[src/rtl/step_pkg.sv]
// Shared definitions for the particle step scheduler: FSM state encoding and
// default timing constants.
package step_pkg;

    localparam int DEF_NUM_PART       = 4;
    localparam int DEF_TICK_CYCLES    = 10000;
    localparam int DEF_TIMEOUT_CYCLES = 64;

    typedef enum logic [2:0] {
        ST_IDLE      = 3'd0,
        ST_ISSUE     = 3'd1,
        ST_WAIT_DONE = 3'd2,
        ST_COMMIT    = 3'd3,
        ST_PRESENT   = 3'd4
    } step_state_t;

endpackage

[src/rtl/tick_divider.sv]
// Free-running period divider: emits a one-cycle tick each time the counter
// wraps from PERIOD-1 back to 0.
module tick_divider #(
    parameter int PERIOD = 10000
) (
    input  logic clk,
    input  logic reset,
    output logic tick
);

    localparam int CNT_W = (PERIOD > 1) ? $clog2(PERIOD) : 1;

    logic [CNT_W-1:0] cnt;

    always_ff @(posedge clk) begin
        if (reset) begin
            cnt  <= '0;
            tick <= 1'b0;
        end else if (cnt == CNT_W'(PERIOD - 1)) begin
            cnt  <= '0;
            tick <= 1'b1;
        end else begin
            cnt  <= cnt + 1'b1;
            tick <= 1'b0;
        end
    end

endmodule

[src/rtl/step_scheduler.sv]
// Sequences NUM_PART particle update engines one at a time each simulation
// step, then commits all results together and presents a frame to the display.
module step_scheduler
    import step_pkg::*;
#(
    parameter int NUM_PART       = DEF_NUM_PART,
    parameter int TICK_CYCLES    = DEF_TICK_CYCLES,
    parameter int TIMEOUT_CYCLES = DEF_TIMEOUT_CYCLES
) (
    input  logic                clk,
    input  logic                reset,
    input  logic                run,
    input  logic                step_req,
    output logic [NUM_PART-1:0] start,
    input  logic [NUM_PART-1:0] done,
    output logic                commit,
    output logic                frame_valid,
    input  logic                frame_ready,
    output logic                busy,
    output logic                timeout_err,
    output logic                overrun,
    output logic [15:0]         step_count
);

    localparam int IDX_W  = (NUM_PART > 1) ? $clog2(NUM_PART) : 1;
    localparam int WAIT_W = $clog2(TIMEOUT_CYCLES + 1);

    step_state_t        state, state_n;
    logic [IDX_W-1:0]   idx, idx_n;
    logic [WAIT_W-1:0]  wait_cnt;
    logic               pending;
    logic               tick;
    logic               trigger;
    logic               miss;

    tick_divider #(
        .PERIOD (TICK_CYCLES)
    ) u_tick (
        .clk   (clk),
        .reset (reset),
        .tick  (tick)
    );

    always_comb begin
        state_n = state;
        idx_n   = idx;
        trigger = 1'b0;
        miss    = 1'b0;
        case (state)
            ST_IDLE: begin
                if ((run && (tick || pending)) || (!run && step_req)) begin
                    state_n = ST_ISSUE;
                    idx_n   = '0;
                    trigger = 1'b1;
                end
            end
            ST_ISSUE: state_n = ST_WAIT_DONE;
            ST_WAIT_DONE: begin
                // A deadline miss advances exactly like a real done.
                miss = !done[idx] && (wait_cnt == WAIT_W'(TIMEOUT_CYCLES - 1));
                if (done[idx] || miss) begin
                    if (idx == IDX_W'(NUM_PART - 1)) begin
                        state_n = ST_COMMIT;
                    end else begin
                        state_n = ST_ISSUE;
                        idx_n   = idx + 1'b1;
                    end
                end
            end
            ST_COMMIT: state_n = ST_PRESENT;
            ST_PRESENT: begin
                if (frame_valid && frame_ready) begin
                    state_n = ST_IDLE;
                end
            end
            default: state_n = ST_IDLE;
        endcase
    end

    always_ff @(posedge clk) begin
        if (reset) begin
            state       <= ST_IDLE;
            idx         <= '0;
            wait_cnt    <= '0;
            pending     <= 1'b0;
            timeout_err <= 1'b0;
            overrun     <= 1'b0;
            step_count  <= '0;
            start       <= '0;
            commit      <= 1'b0;
            frame_valid <= 1'b0;
            busy        <= 1'b0;
        end else begin
            state <= state_n;
            idx   <= idx_n;

            // The start cycle itself counts toward the deadline.
            if (state == ST_ISSUE) begin
                wait_cnt <= WAIT_W'(1);
            end else if (state == ST_WAIT_DONE) begin
                wait_cnt <= wait_cnt + 1'b1;
            end

            if (trigger) begin
                pending <= 1'b0;
            end else if (tick && state != ST_IDLE) begin
                pending <= 1'b1;
                if (pending) begin
                    overrun <= 1'b1;
                end
            end

            if (miss) begin
                timeout_err <= 1'b1;
            end

            if (state_n == ST_COMMIT) begin
                step_count <= step_count + 1'b1;
            end

            // Outputs are registered from the next state so they align with it.
            start <= '0;
            if (state_n == ST_ISSUE) begin
                start[idx_n] <= 1'b1;
            end
            commit      <= (state_n == ST_COMMIT);
            frame_valid <= (state_n == ST_PRESENT);
            busy        <= (state_n != ST_IDLE);
        end
    end

endmodule

[config.mk]
export PLATFORM = ihp-sg13g2
export DESIGN_NAME = step_scheduler
export DESIGN_NICKNAME = d
export VERILOG_FILES = /design/src/rtl/step_pkg.sv /design/src/rtl/tick_divider.sv /design/src/rtl/step_scheduler.sv
export SDC_FILE = /design/constraint.sdc
export NUM_CORES = 1
export LEC_CHECK = 0
export BUFFER_PORTS_ARGS = -buffer_cell sg13g2_buf_2
export CAP_MARGIN = 20
export CORE_MARGIN = 30
export CORE_UTILIZATION = 55
export DETAILED_ROUTE_END_ITERATION = 10
export HOLD_SLACK_MARGIN = 0.1
export PLACE_DENSITY_LB_ADDON = 0.15
export SLEW_MARGIN = 10
export SYNTH_ARGS = -nofsm -noshare
export SYNTH_HDL_FRONTEND = slang
export SYNTH_SLANG_ARGS = --single-unit
[constraint.sdc]
create_clock -name clk -period 3.26 [get_ports clk]
set_input_delay 0.326 -clock clk [delete_from_list [all_inputs] [get_ports clk]]
set_output_delay 0.326 -clock clk [all_outputs]
set_load 0.05 [all_outputs]
==> flow_summary.json, run 1 <==
{
  "via_per_inst": 5.15,
  "grt_pass1_wl_um": 11200,
  "power_density_nw_per_um2": 215,
  "maxSlewViolCount": 0,
  "cp-end-kind": "register",
  "path_clk_slew_ps": 50,
  "fin_tns_setup_ps": 0,
  "drive_gt1_share_pct": 14.1,
  "grt_pass1_vias": 1902,
  "synth_area_um2": 4550,
  "crit_path_top_delay_cell": "a221oi_1",
  "wl_per_cell_um": 20.1,
  "tritoncts": "built",
  "taps": 0,
  "drv_fanout": 0,
  "arrival_ps": 1920,
  "hold_viol": 0,
  "ys_seq_area_share_pct": 55.9,
  "cts_resized": 0,
  "ios": 34,
  "chipWidth_um": 151,
  "first_iter_violations": 82,
  "hold_buffers": 0,
  "status": "finished, final reports clean",
  "post-cts-setup-buffers": 0,
  "min_path_type": "register to register",
  "synthCells": 253,
  "global_route.overflow_total": 0,
  "max_stage_delay_ps": 380,
  "routed_wl_um": 7000,
  "vias": 1792,
  "finClkSkew_ps": 6.02,
  "core_region_area_um2": 8230,
  "rsz0062_at_grt": "no",
  "dp_hpwl_um": 5590,
  "antenna_found_initial": 0,
  "cts_root_buf": "buf_4",
  "yosys_warnings": 1,
  "worstMarginPinSlew_ps": 357,
  "initial_core_util_pct": 55.3,
  "required_ps": 3370,
  "fin_crit_sh_pct": 55.5,
  "io_buffers": 33,
  "track_usage_pct": 4.48,
  "drtPass1Iterations": 4,
  "fin_util_pct": 64.9,
  "gp_congestion": 0.523,
  "r2r_cells": 7,
  "drcViolationCount": 0,
  "synth-seq-cells": 52,
  "ys_types": 32,
  "finalSetupViolCount": 0,
  "die_area_um2": 22800,
  "leakage_nw": 198,
  "startpoint_type": "register",
  "rows": 24,
  "vdd_ir_drop_max_v": 0.00156,
  "nets": 355,
  "max_freq_ghz": 0.553,
  "htreeDepth": 3,
  "layout_common_cells": "dfrbpq_1 (52), tiehi (52), buf_2 (33), nor2_1 (32), nand3_1 (21)",
  "die_h_um": 151,
  "crit_type": "register to register",
  "ant_nets": 0,
  "crit_chain": "mux4_1 > inv_2 > nand3b_1 > a221oi_1 > buf_1 > a21o_1 > a21oi_1",
  "area_delta_synth_final_pct": 17.3,
  "diodes": 0,
  "avgSynthCellArea_um2": 18.0,
  "cts_buffer_depth": 2,
  "cp_max_fo": 8,
  "cts_sinks": 52,
  "slew_headroom_pct": 85.8,
  "clk_latency_ps": 230,
  "period_minus_slack_ps": 1810,
  "max-cap-violations": 0,
  "cts_buffers": 9,
  "grt_max_degree": 9,
  "holdPathStages": 2
}
## kinds of logic (layout without fill, tap and decap cells)
kind of cell | after synthesis | in the layout | share of synthesized area (%)
buffers and inverters | 25 | 69 | 3.82
xor gates and xnor gates | 23 | 23 | 7.33
DFF | 52 | 52 | 55.9
other | 1 | 52 | 0.159
and+or+nand+nor | 113 | 113 | 22.2
AOI/OAI and AO/OA | 33 | 33 | 7.69
muxes | 6 | 6 | 2.83
## synthesized netlist by cell type (all sizes together)
| cell type | number | area (um^2) |
|---|---|---|
| nand3 | 21 | 191 |
| and2 | 14 | 127 |
| and3 | 3 | 38.1 |
| dfrbpq | 52 | 2550 |
| nor3 | 4 | 36.3 |
| nand3b | 1 | 12.7 |
| buf | 10 | 90.7 |
| a22oi | 2 | 21.7 |
| o21ai | 2 | 18.1 |
| xor2 | 11 | 160 |
| mux2 | 5 | 90.7 |
| nor2b | 7 | 63.5 |
| a21oi | 17 | 154 |
| a221oi | 2 | 29.0 |
| and4 | 4 | 63.5 |
| nor2 | 33 | 243 |
| a21o | 10 | 127 |
| nand2b | 7 | 63.5 |
| xnor2 | 12 | 174 |
| tiehi | 1 | 7.26 |
| nand2 | 12 | 87.1 |
| mux4 | 1 | 38.1 |
| nor4 | 4 | 54.4 |
| inv | 15 | 83.5 |
| nand4 | 3 | 32.7 |
## routing by layer
layer | global-route usage, % | vias up | wire (um)
Metal3 | 6.76 | 13 | 2940
Metal1 | - | 1024 | -
Metal2 | 11.8 | 755 | 3990
Metal4 | 0 | 0 | 64
Metal5 | 0 | - | 0
## sequential cells by signal, summed over array words and instances, names as in the netlist
register / cells
busy: 1
commit: 1
frame_valid: 1
idx: 2
overrun: 1
pending: 1
start: 4
state: 2
step_count: 16
timeout_err: 1
u_tick.cnt: 14
u_tick.tick: 1
wait_cnt: 7
## final timing paths
kind,startpoint,to,slack (ps)
max,idx[0],step_count[6],1450
min,timeout_err,timeout_err,300
max reg2reg,idx[0],step_count[6],1450
min reg2reg,timeout_err,timeout_err,300
## metrics by stage
| stage | instance area [um^2] | setup slack [ps] | power, mW | instances | hold WS (ps) |
|---|---|---|---|---|---|
| floorplan | 4920 | 1800 | 0.915 | 304 | 273 |
| global placement | 5190 | 1510 | 0.925 | 335 | 279 |
| detailed placement | 5190 | 1450 | 0.927 | 335 | 292 |
| CTS | 5340 | 1480 | 1.16 | 348 | 307 |
| global route | 5340 | 1330 | 1.19 | 348 | 329 |
| finish | 5340 | 1450 | 1.15 | 348 | 299 |
## worst max-delay path, delay by kind of cell (launching register included)
family | cells | cell delay [ps]
AND/OR/NAND/NOR | 1 | 230
multiplexers | 1 | 310
flip-flops | 1 | 270
buffers and inverters | 2 | 300
AO/OA/AOI/OAI | 3 | 580
## layout make-up
type,count,area (um^2)
Multi-Input combinational cell,175,1830
Timing Repair Buffer,41,357
Clock buffer,9,131
Fill cell,433,2890
Clock inverter,4,21.8
Inverter,15,83.5
Sequential cell,52,2550
Tie cell,52,377
## power breakdown
| group | switching (mW) | internal [mW] | total [mW] |
|---|---|---|---|
| Combinational | 0.0283 | 0.0131 | 0.0414 |
| Sequential | 0.00463 | 0.869 | 0.874 |
| Clock | 0.130 | 0.105 | 0.235 |
| Total | 0.163 | 0.988 | 1.15 |
(Power assumes the default switching activity.)
==> run 2: changes to the inputs <==
--- a/config.mk
+++ b/config.mk
@@ -5,6 +5,7 @@
 export SDC_FILE = /design/constraint.sdc
 export NUM_CORES = 1
 export LEC_CHECK = 0
+export ABC_AREA = 1
 export BUFFER_PORTS_ARGS = -buffer_cell sg13g2_buf_2
 export CAP_MARGIN = 20
 export CORE_MARGIN = 30
==> constraint.sdc (replaced) <==
create_clock -name clk -period 1.8 [get_ports clk]
set_input_delay 0.18 -clock clk [delete_from_list [all_inputs] [get_ports clk]]
set_output_delay 0.18 -clock clk [all_outputs]
set_load 0.05 [all_outputs]
==> run 2 against run 1 <==
Net effect: sequential share of layout area decreased by 1.2 points; via count up 12%; clock-buffer cell count unchanged; non-clock buffer count down 1.
==> flow_summary.json, run 2 <==
{
  "required_ps": 1910,
  "synthCells": 300,
  "ys.flop_type": "dfrbpq_1",
  "power_density_nw_per_um2": 388,
  "slew_headroom_pct": 87.5,
  "gp_congestion": 0.505,
  "drv_fanout": 0,
  "period_minus_slack_ps": 1400,
  "finalSetupViolCount": 0,
  "ys_types": 29,
  "area_delta_synth_final_pct": 17.6,
  "pre_cts_ws_ps": 418,
  "synth_area_leaders": "dfrbpq_1 (55%), nand2_1 (7.5%), nor2_1 (5.8%), nor3_1 (4.9%), inv_1 (4.6%)",
  "min_path_type": "primary input to register",
  "vdd_ir_drop_max_v": 0.00306,
  "crit_type": "register to register",
  "crit_top_cell": "nand2_2",
  "layout_common_cells": "dfrbpq_1 (52), tiehi (52), nand2_1 (48), inv_1 (43), nor2_1 (37)",
  "synth-seq-cells": 52,
  "cts_sinks": 52,
  "cp-end-kind": "register",
  "cts_resized": 0,
  "io_buffers": 33,
  "die_h_um": 152,
  "total_power_mw": 2.13,
  "clkPwrFrac_pct": 20.6,
  "cts_root_buf": "buf_4",
  "leakage_nw": 196,
  "regMostFlops": "step_count",
  "n_fill_cell": 440,
  "yosys.area.top_type": "dfrbpq_1",
  "max_freq_ghz": 0.716,
  "fin_tns_setup_ps": 0,
  "synthMuxAreaShare_pct": 0,
  "status": "finished, final reports clean",
  "pwr-share-comb_pct": 4.7,
  "drive_gt1_share_pct": 16.8,
  "cts_buffers": 9,
  "grt_max_degree": 9,
  "crit_path_top_delay_cell": "dfrbpq_1",
  "post-cts-setup-buffers": 0,
  "drtPass1Iterations": 4,
  "ios": 34,
  "yosys_warnings": 1,
  "yosysMostFrequentCell": "dfrbpq_1",
  "ant_nets": 0,
  "reg2reg_slack_ps": 400,
  "hold_viol": 0,
  "worstMarginPinSlew_ps": 313,
  "via_per_inst": 5.03,
  "grt_pass1_vias": 2066,
  "crit_end": "step_count[1]",
  "diodes": 0,
  "synth_xor_xnor_area_share_pct": 3.43,
  "finClkSkew_ps": 5.47,
  "synthSimpleGateAreaFrac_pct": 29.1,
  "p_switching_mw": 0.326,
  "rows": 24,
  "maxSlewViolCount": 0,
  "cts_buffer_depth": 2,
  "dp_hpwl_um": 6020,
  "taps": 0,
  "cp_max_fo": 8,
  "fin_crit_sh_pct": 77.6,
  "antenna_found_initial": 0,
  "die_area_um2": 23100,
  "yosys.area.top_type_share_pct": 54.7,
  "tritoncts": "built",
  "vias": 2005,
  "crit_start": "wait_cnt[2]",
  "synth_area_um2": 4660,
  "power_frac_seq_pct": 74.7,
  "wl_per_cell_um": 18.6,
  "htreeDepth": 3,
  "max-cap-violations": 0,
  "p_sw_share_pct": 15.3,
  "r2r-start": "wait_cnt[2]",
  "setup_ws_ps": 404,
  "hold_buffers": 0,
  "drcViolationCount": 0,
  "r2r_end": "step_count[1]",
  "initial_core_util_pct": 56.0,
  "synth_comb_area_leader": "simple AND/OR/NAND/NOR gates",
  "grt_pass1_wl_um": 12100,
  "p_int_mw": 1.80,
  "reg_top3": "step_count x16, u_tick.cnt x14, wait_cnt x7",
  "rsz0062_at_grt": "no",
  "dp_cells": 386,
  "avgSynthCellArea_um2": 15.5,
  "nets": 406,
  "synth_common_cells": "dfrbpq_1 (52), nand2_1 (48), inv_1 (39)",
  "max_stage_delay_ps": 210,
  "path_clk_slew_ps": 50,
  "fin_util_pct": 65.8,
  "clk_latency_ps": 230,
  "r2r_cells": 11,
  "instances_no_fill": 399,
  "largest_register_ffs": 16,
  "synth_compound_area_share_pct": 6.35,
  "arrival_ps": 1510,
  "ys_seq_area_share_pct": 54.7,
  "startpoint_type": "register",
  "global_route.overflow_total": 0,
  "core_region_area_um2": 8320,
  "track_usage_pct": 4.55,
  "chipWidth_um": 152,
  "first_iter_violations": 84,
  "crit_chain": "nand3_1 > nor3_1 > nand3b_1 > nand2_2 > nand2_2 > nand2_2 > nand2_2 > buf_1 > nor2b_1 > nor2_1 > nor2_1",
  "routed_wl_um": 7430
}
## run 2: cell types whose count changed in the layout (fill, tap and decap cells not counted), sizes merged, moves of 5 or more
cell / previous run / this run
nor3: 4 / 27
and2: 14 / 2
a21oi: 17 / 23
nand2b: 7 / 2
o21ai: 2 / 9
a21o: 10 / 0
nand3: 21 / 8
mux2: 5 / 0
xor2: 11 / 5
nand2: 12 / 59
nor2: 33 / 41
inv: 19 / 46
xnor2: 12 / 6
## run 2: critical path: cells and delay by family, from the launching register on
family | cells | cell delay [ps]
AND/OR/NAND/NOR | 10 | 900
flip-flops | 1 | 210
buffers and inverters | 1 | 180
## run 2: how the worst min path moves through the flow
stage | startpoint | end | slack, ps | cells after the start
floorplan | u_tick.cnt[0] | u_tick.cnt[0] | 260 | 1
global placement | u_tick.cnt[0] | u_tick.cnt[0] | 270 | 1
detailed placement | u_tick.cnt[0] | u_tick.cnt[0] | 280 | 1
CTS | reset | timeout_err | 140 | 2
global route | reset | timeout_err | 130 | 2
finish | reset | timeout_err | 140 | 2
## run 2: cell type report
type | instances | area, um^2 | area share, %
multi-input combinational | 200 | 1810 | 33.1
inverter | 42 | 238 | 4.34
clock inverter | 4 | 21.8 | 0.398
timing repair buffer | 40 | 350 | 6.39
sequential | 52 | 2550 | 46.5
clock buffer | 9 | 131 | 2.39
tie | 52 | 377 | 6.89
## run 2: kinds of logic after synthesis
kind of cell              Yosys count
DFF                                52
xor gates and xnor gates           11
other                               1
and+or+nand+nor                   157
buffers and inverters              47
AOI/OAI and AO/OA                  32
## run 2: metrics by stage
step	hold WS, ps	instance area (um^2)
3_3_place_gp	273	5320
4_1_cts	135	5480
6_report	142	5480
2_1_floorplan	258	5030
5_1_grt	131	5480
3_5_place_dp	279	5320
## run 2: metal layers
| layer | GRT usage [%] | wire [um] |
|---|---|---|
| Metal2 | 11.8 | 4130 |
| Metal3 | 6.97 | 3160 |
| Metal4 | 0 | 133 |
| Metal5 | 0 | 0 |
## run 2: power by group through the flow
stage | clock network, mW | logic [mW] | registers (mW)
3_5_place_dp | 0 | 0.0997 | 1.61
2_1_floorplan | 0 | 0.0581 | 1.62
3_3_place_gp | 0 | 0.0980 | 1.61
6_report | 0.438 | 0.100 | 1.59
5_1_grt | 0.494 | 0.112 | 1.59
4_1_cts | 0.457 | 0.0999 | 1.59
==> run 3: changes to the inputs <==
==> constraint.sdc (replaced) <==
create_clock -name clk -period 1.4 [get_ports clk]
set_input_delay 0.14 -clock clk [delete_from_list [all_inputs] [get_ports clk]]
set_output_delay 0.14 -clock clk [all_outputs]
set_load 0.05 [all_outputs]
==> run 3 against run 2 <==
Net effect: sequential cell count is the same; wire length grew 6.9%; clock-buffer cell count is the same; critical path depth shrank 1; worst setup slack lost 290 ps; final cell count grew 5.8%; critical endpoint is now step_count[15]; die area is the same; combinational power grew 37%; register-to-register slack lost 290 ps; core utilization grew 2.3 points; via count grew 5.2%; largest cell class unchanged; global-route usage grew 0.15 points.
==> flow_summary.json, run 3 (synthesized netlist as in run 2, its figures left out) <==
{
  "power_density_nw_per_um2": 484,
  "fin_util_pct": 68.1,
  "ios": 34,
  "dp_hpwl_um": 6230,
  "cts_buffers": 9,
  "via_per_inst": 5.00,
  "crit_path_top_delay_cell": "dfrbpq_1",
  "taps": 0,
  "finalSetupViolCount": 0,
  "cpLargestDelayFamily": "simple AND/OR/NAND/NOR gates",
  "tritoncts": "built",
  "required_ps": 1510,
  "grt_max_degree": 9,
  "die_h_um": 152,
  "cts_buffer_depth": 2,
  "gp_congestion": 0.502,
  "gr-max-usage-layer": "Metal2",
  "worstMarginPinSlew_ps": 299,
  "grt_pass1_vias": 2105,
  "whs_ps": 135,
  "core_region_area_um2": 8320,
  "leakage_nw": 188,
  "global_route.overflow_total": 0,
  "finClkSkew_ps": 5.88,
  "track_usage_pct": 4.70,
  "layout_common_cells": "tiehi (52), dfrbpq_1 (49), nand2_1 (48), inv_1 (43), nor2_1 (37)",
  "slew_headroom_pct": 88.1,
  "crit_buf_inv": 1,
  "hold_viol": 0,
  "startpoint_type": "register",
  "vias": 2109,
  "crit_type": "register to register",
  "maxSlewViolCount": 0,
  "clk_latency_ps": 230,
  "ant_nets": 0,
  "die_area_um2": 23100,
  "antenna_found_initial": 0,
  "r2r_cells": 10,
  "crit_top_cell": "nand2_1",
  "max-cap-violations": 0,
  "chipWidth_um": 152,
  "largest_register_ffs": 16,
  "cp_max_fo": 4,
  "drtPass1Iterations": 4,
  "period_minus_slack_ps": 1290,
  "arrival_ps": 1400,
  "drcViolationCount": 0,
  "routed_wl_um": 7940,
  "grtUsagemetal4_pct": 0,
  "worst-path-stages": 10,
  "final_common_cell": "tiehi",
  "cp-end-kind": "register",
  "fin_area_um2": 5660,
  "grt_pass1_wl_um": 12800,
  "grt.metal2_usage_pct": 12.5,
  "regMostFlops": "step_count",
  "drv_fanout": 0,
  "wl_per_cell_um": 18.8,
  "reg_top3": "step_count x16, u_tick.cnt x14, wait_cnt x7",
  "io_buffers": 33,
  "status": "finished, final reports clean",
  "max_stage_delay_ps": 220,
  "cts_root_buf": "buf_4",
  "holdPathStages": 4,
  "cts_sinks": 52,
  "grt_util_metal3_pct": 6.91,
  "first_iter_violations": 104,
  "dpl_cell_area_um2": 5370,
  "total_power_mw": 2.74,
  "vdd_ir_drop_max_v": 0.00441,
  "max_freq_ghz": 0.777,
  "path_clk_slew_ps": 50,
  "fin_crit_sh_pct": 91.9,
  "area_delta_synth_final_pct": 21.6,
  "initial_core_util_pct": 56.0,
  "min_path_type": "primary input to register",
  "nets": 429,
  "htreeDepth": 3,
  "diodes": 0,
  "drive_gt1_share_pct": 16.8,
  "crit_chain": "nand2_2 > nor2_2 > nand3_1 > buf_1 > nor3_1 > nand4_1 > nand2_1 > nand2_1 > nand2_1 > a21oi_1",
  "rows": 24
}
## run 3: cell count changes in the layout (fill, tap and decap cells not counted), sizes merged
cell  before  now
buf       49   72
## run 3: layout make-up
cell class,count,area (um^2)
Sequential cell,52,2550
Fill cell,425,2650
Multi-Input combinational cell,200,1810
Clock inverter,4,21.8
Clock buffer,9,131
Tie cell,52,377
Inverter,42,238
Timing Repair Buffer,63,533
## run 3: stage by stage
step / std cells / setup WS, ps / setup TNS [ps]
floorplan: 351 / 76.4 / 0
global placement: 390 / 111 / 0
detailed placement: 390 / 112 / 0
CTS: 403 / 90.1 / 0
global route: 422 / -13.5 / -19.0
finish: 422 / 114 / 0
## run 3: report_power, final
part	total, mW	switching, mW	internal, mW
combinational	0.137	0.0946	0.0419
sequential	2.04	0.00993	2.03
clock	0.560	0.315	0.246
total	2.74	0.419	2.32
## run 3: what timing repair did
item                                    4_1_cts  5_1_grt
setup buffers                                 0       19
hold buffers                                  0        0
resized for setup                             0        3
endpoints found under the setup margin        0       12
## run 3: path summary, 6_finish.rpt
kind,end,slack [ps],start
worst max-delay path,step_count[15],110,step_count[0]
worst min-delay path,u_tick.cnt[13],130,reset
worst min register to register,u_tick.cnt[0],270,u_tick.cnt[0]
worst max register to register,step_count[15],110,step_count[0]
## run 3: per-layer routing
layer / part of all wire, % / routed length [um]
Metal5: 0 / 0
Metal2: 57 / 4510
Metal3: 41 / 3250
Metal4: 2.3 / 182
## run 3: tightest hold or removal path, cell delays in order
cell and delay [ps]:
buf_2 70, nor2_1 50, nand2_1 40, nor2_1 30
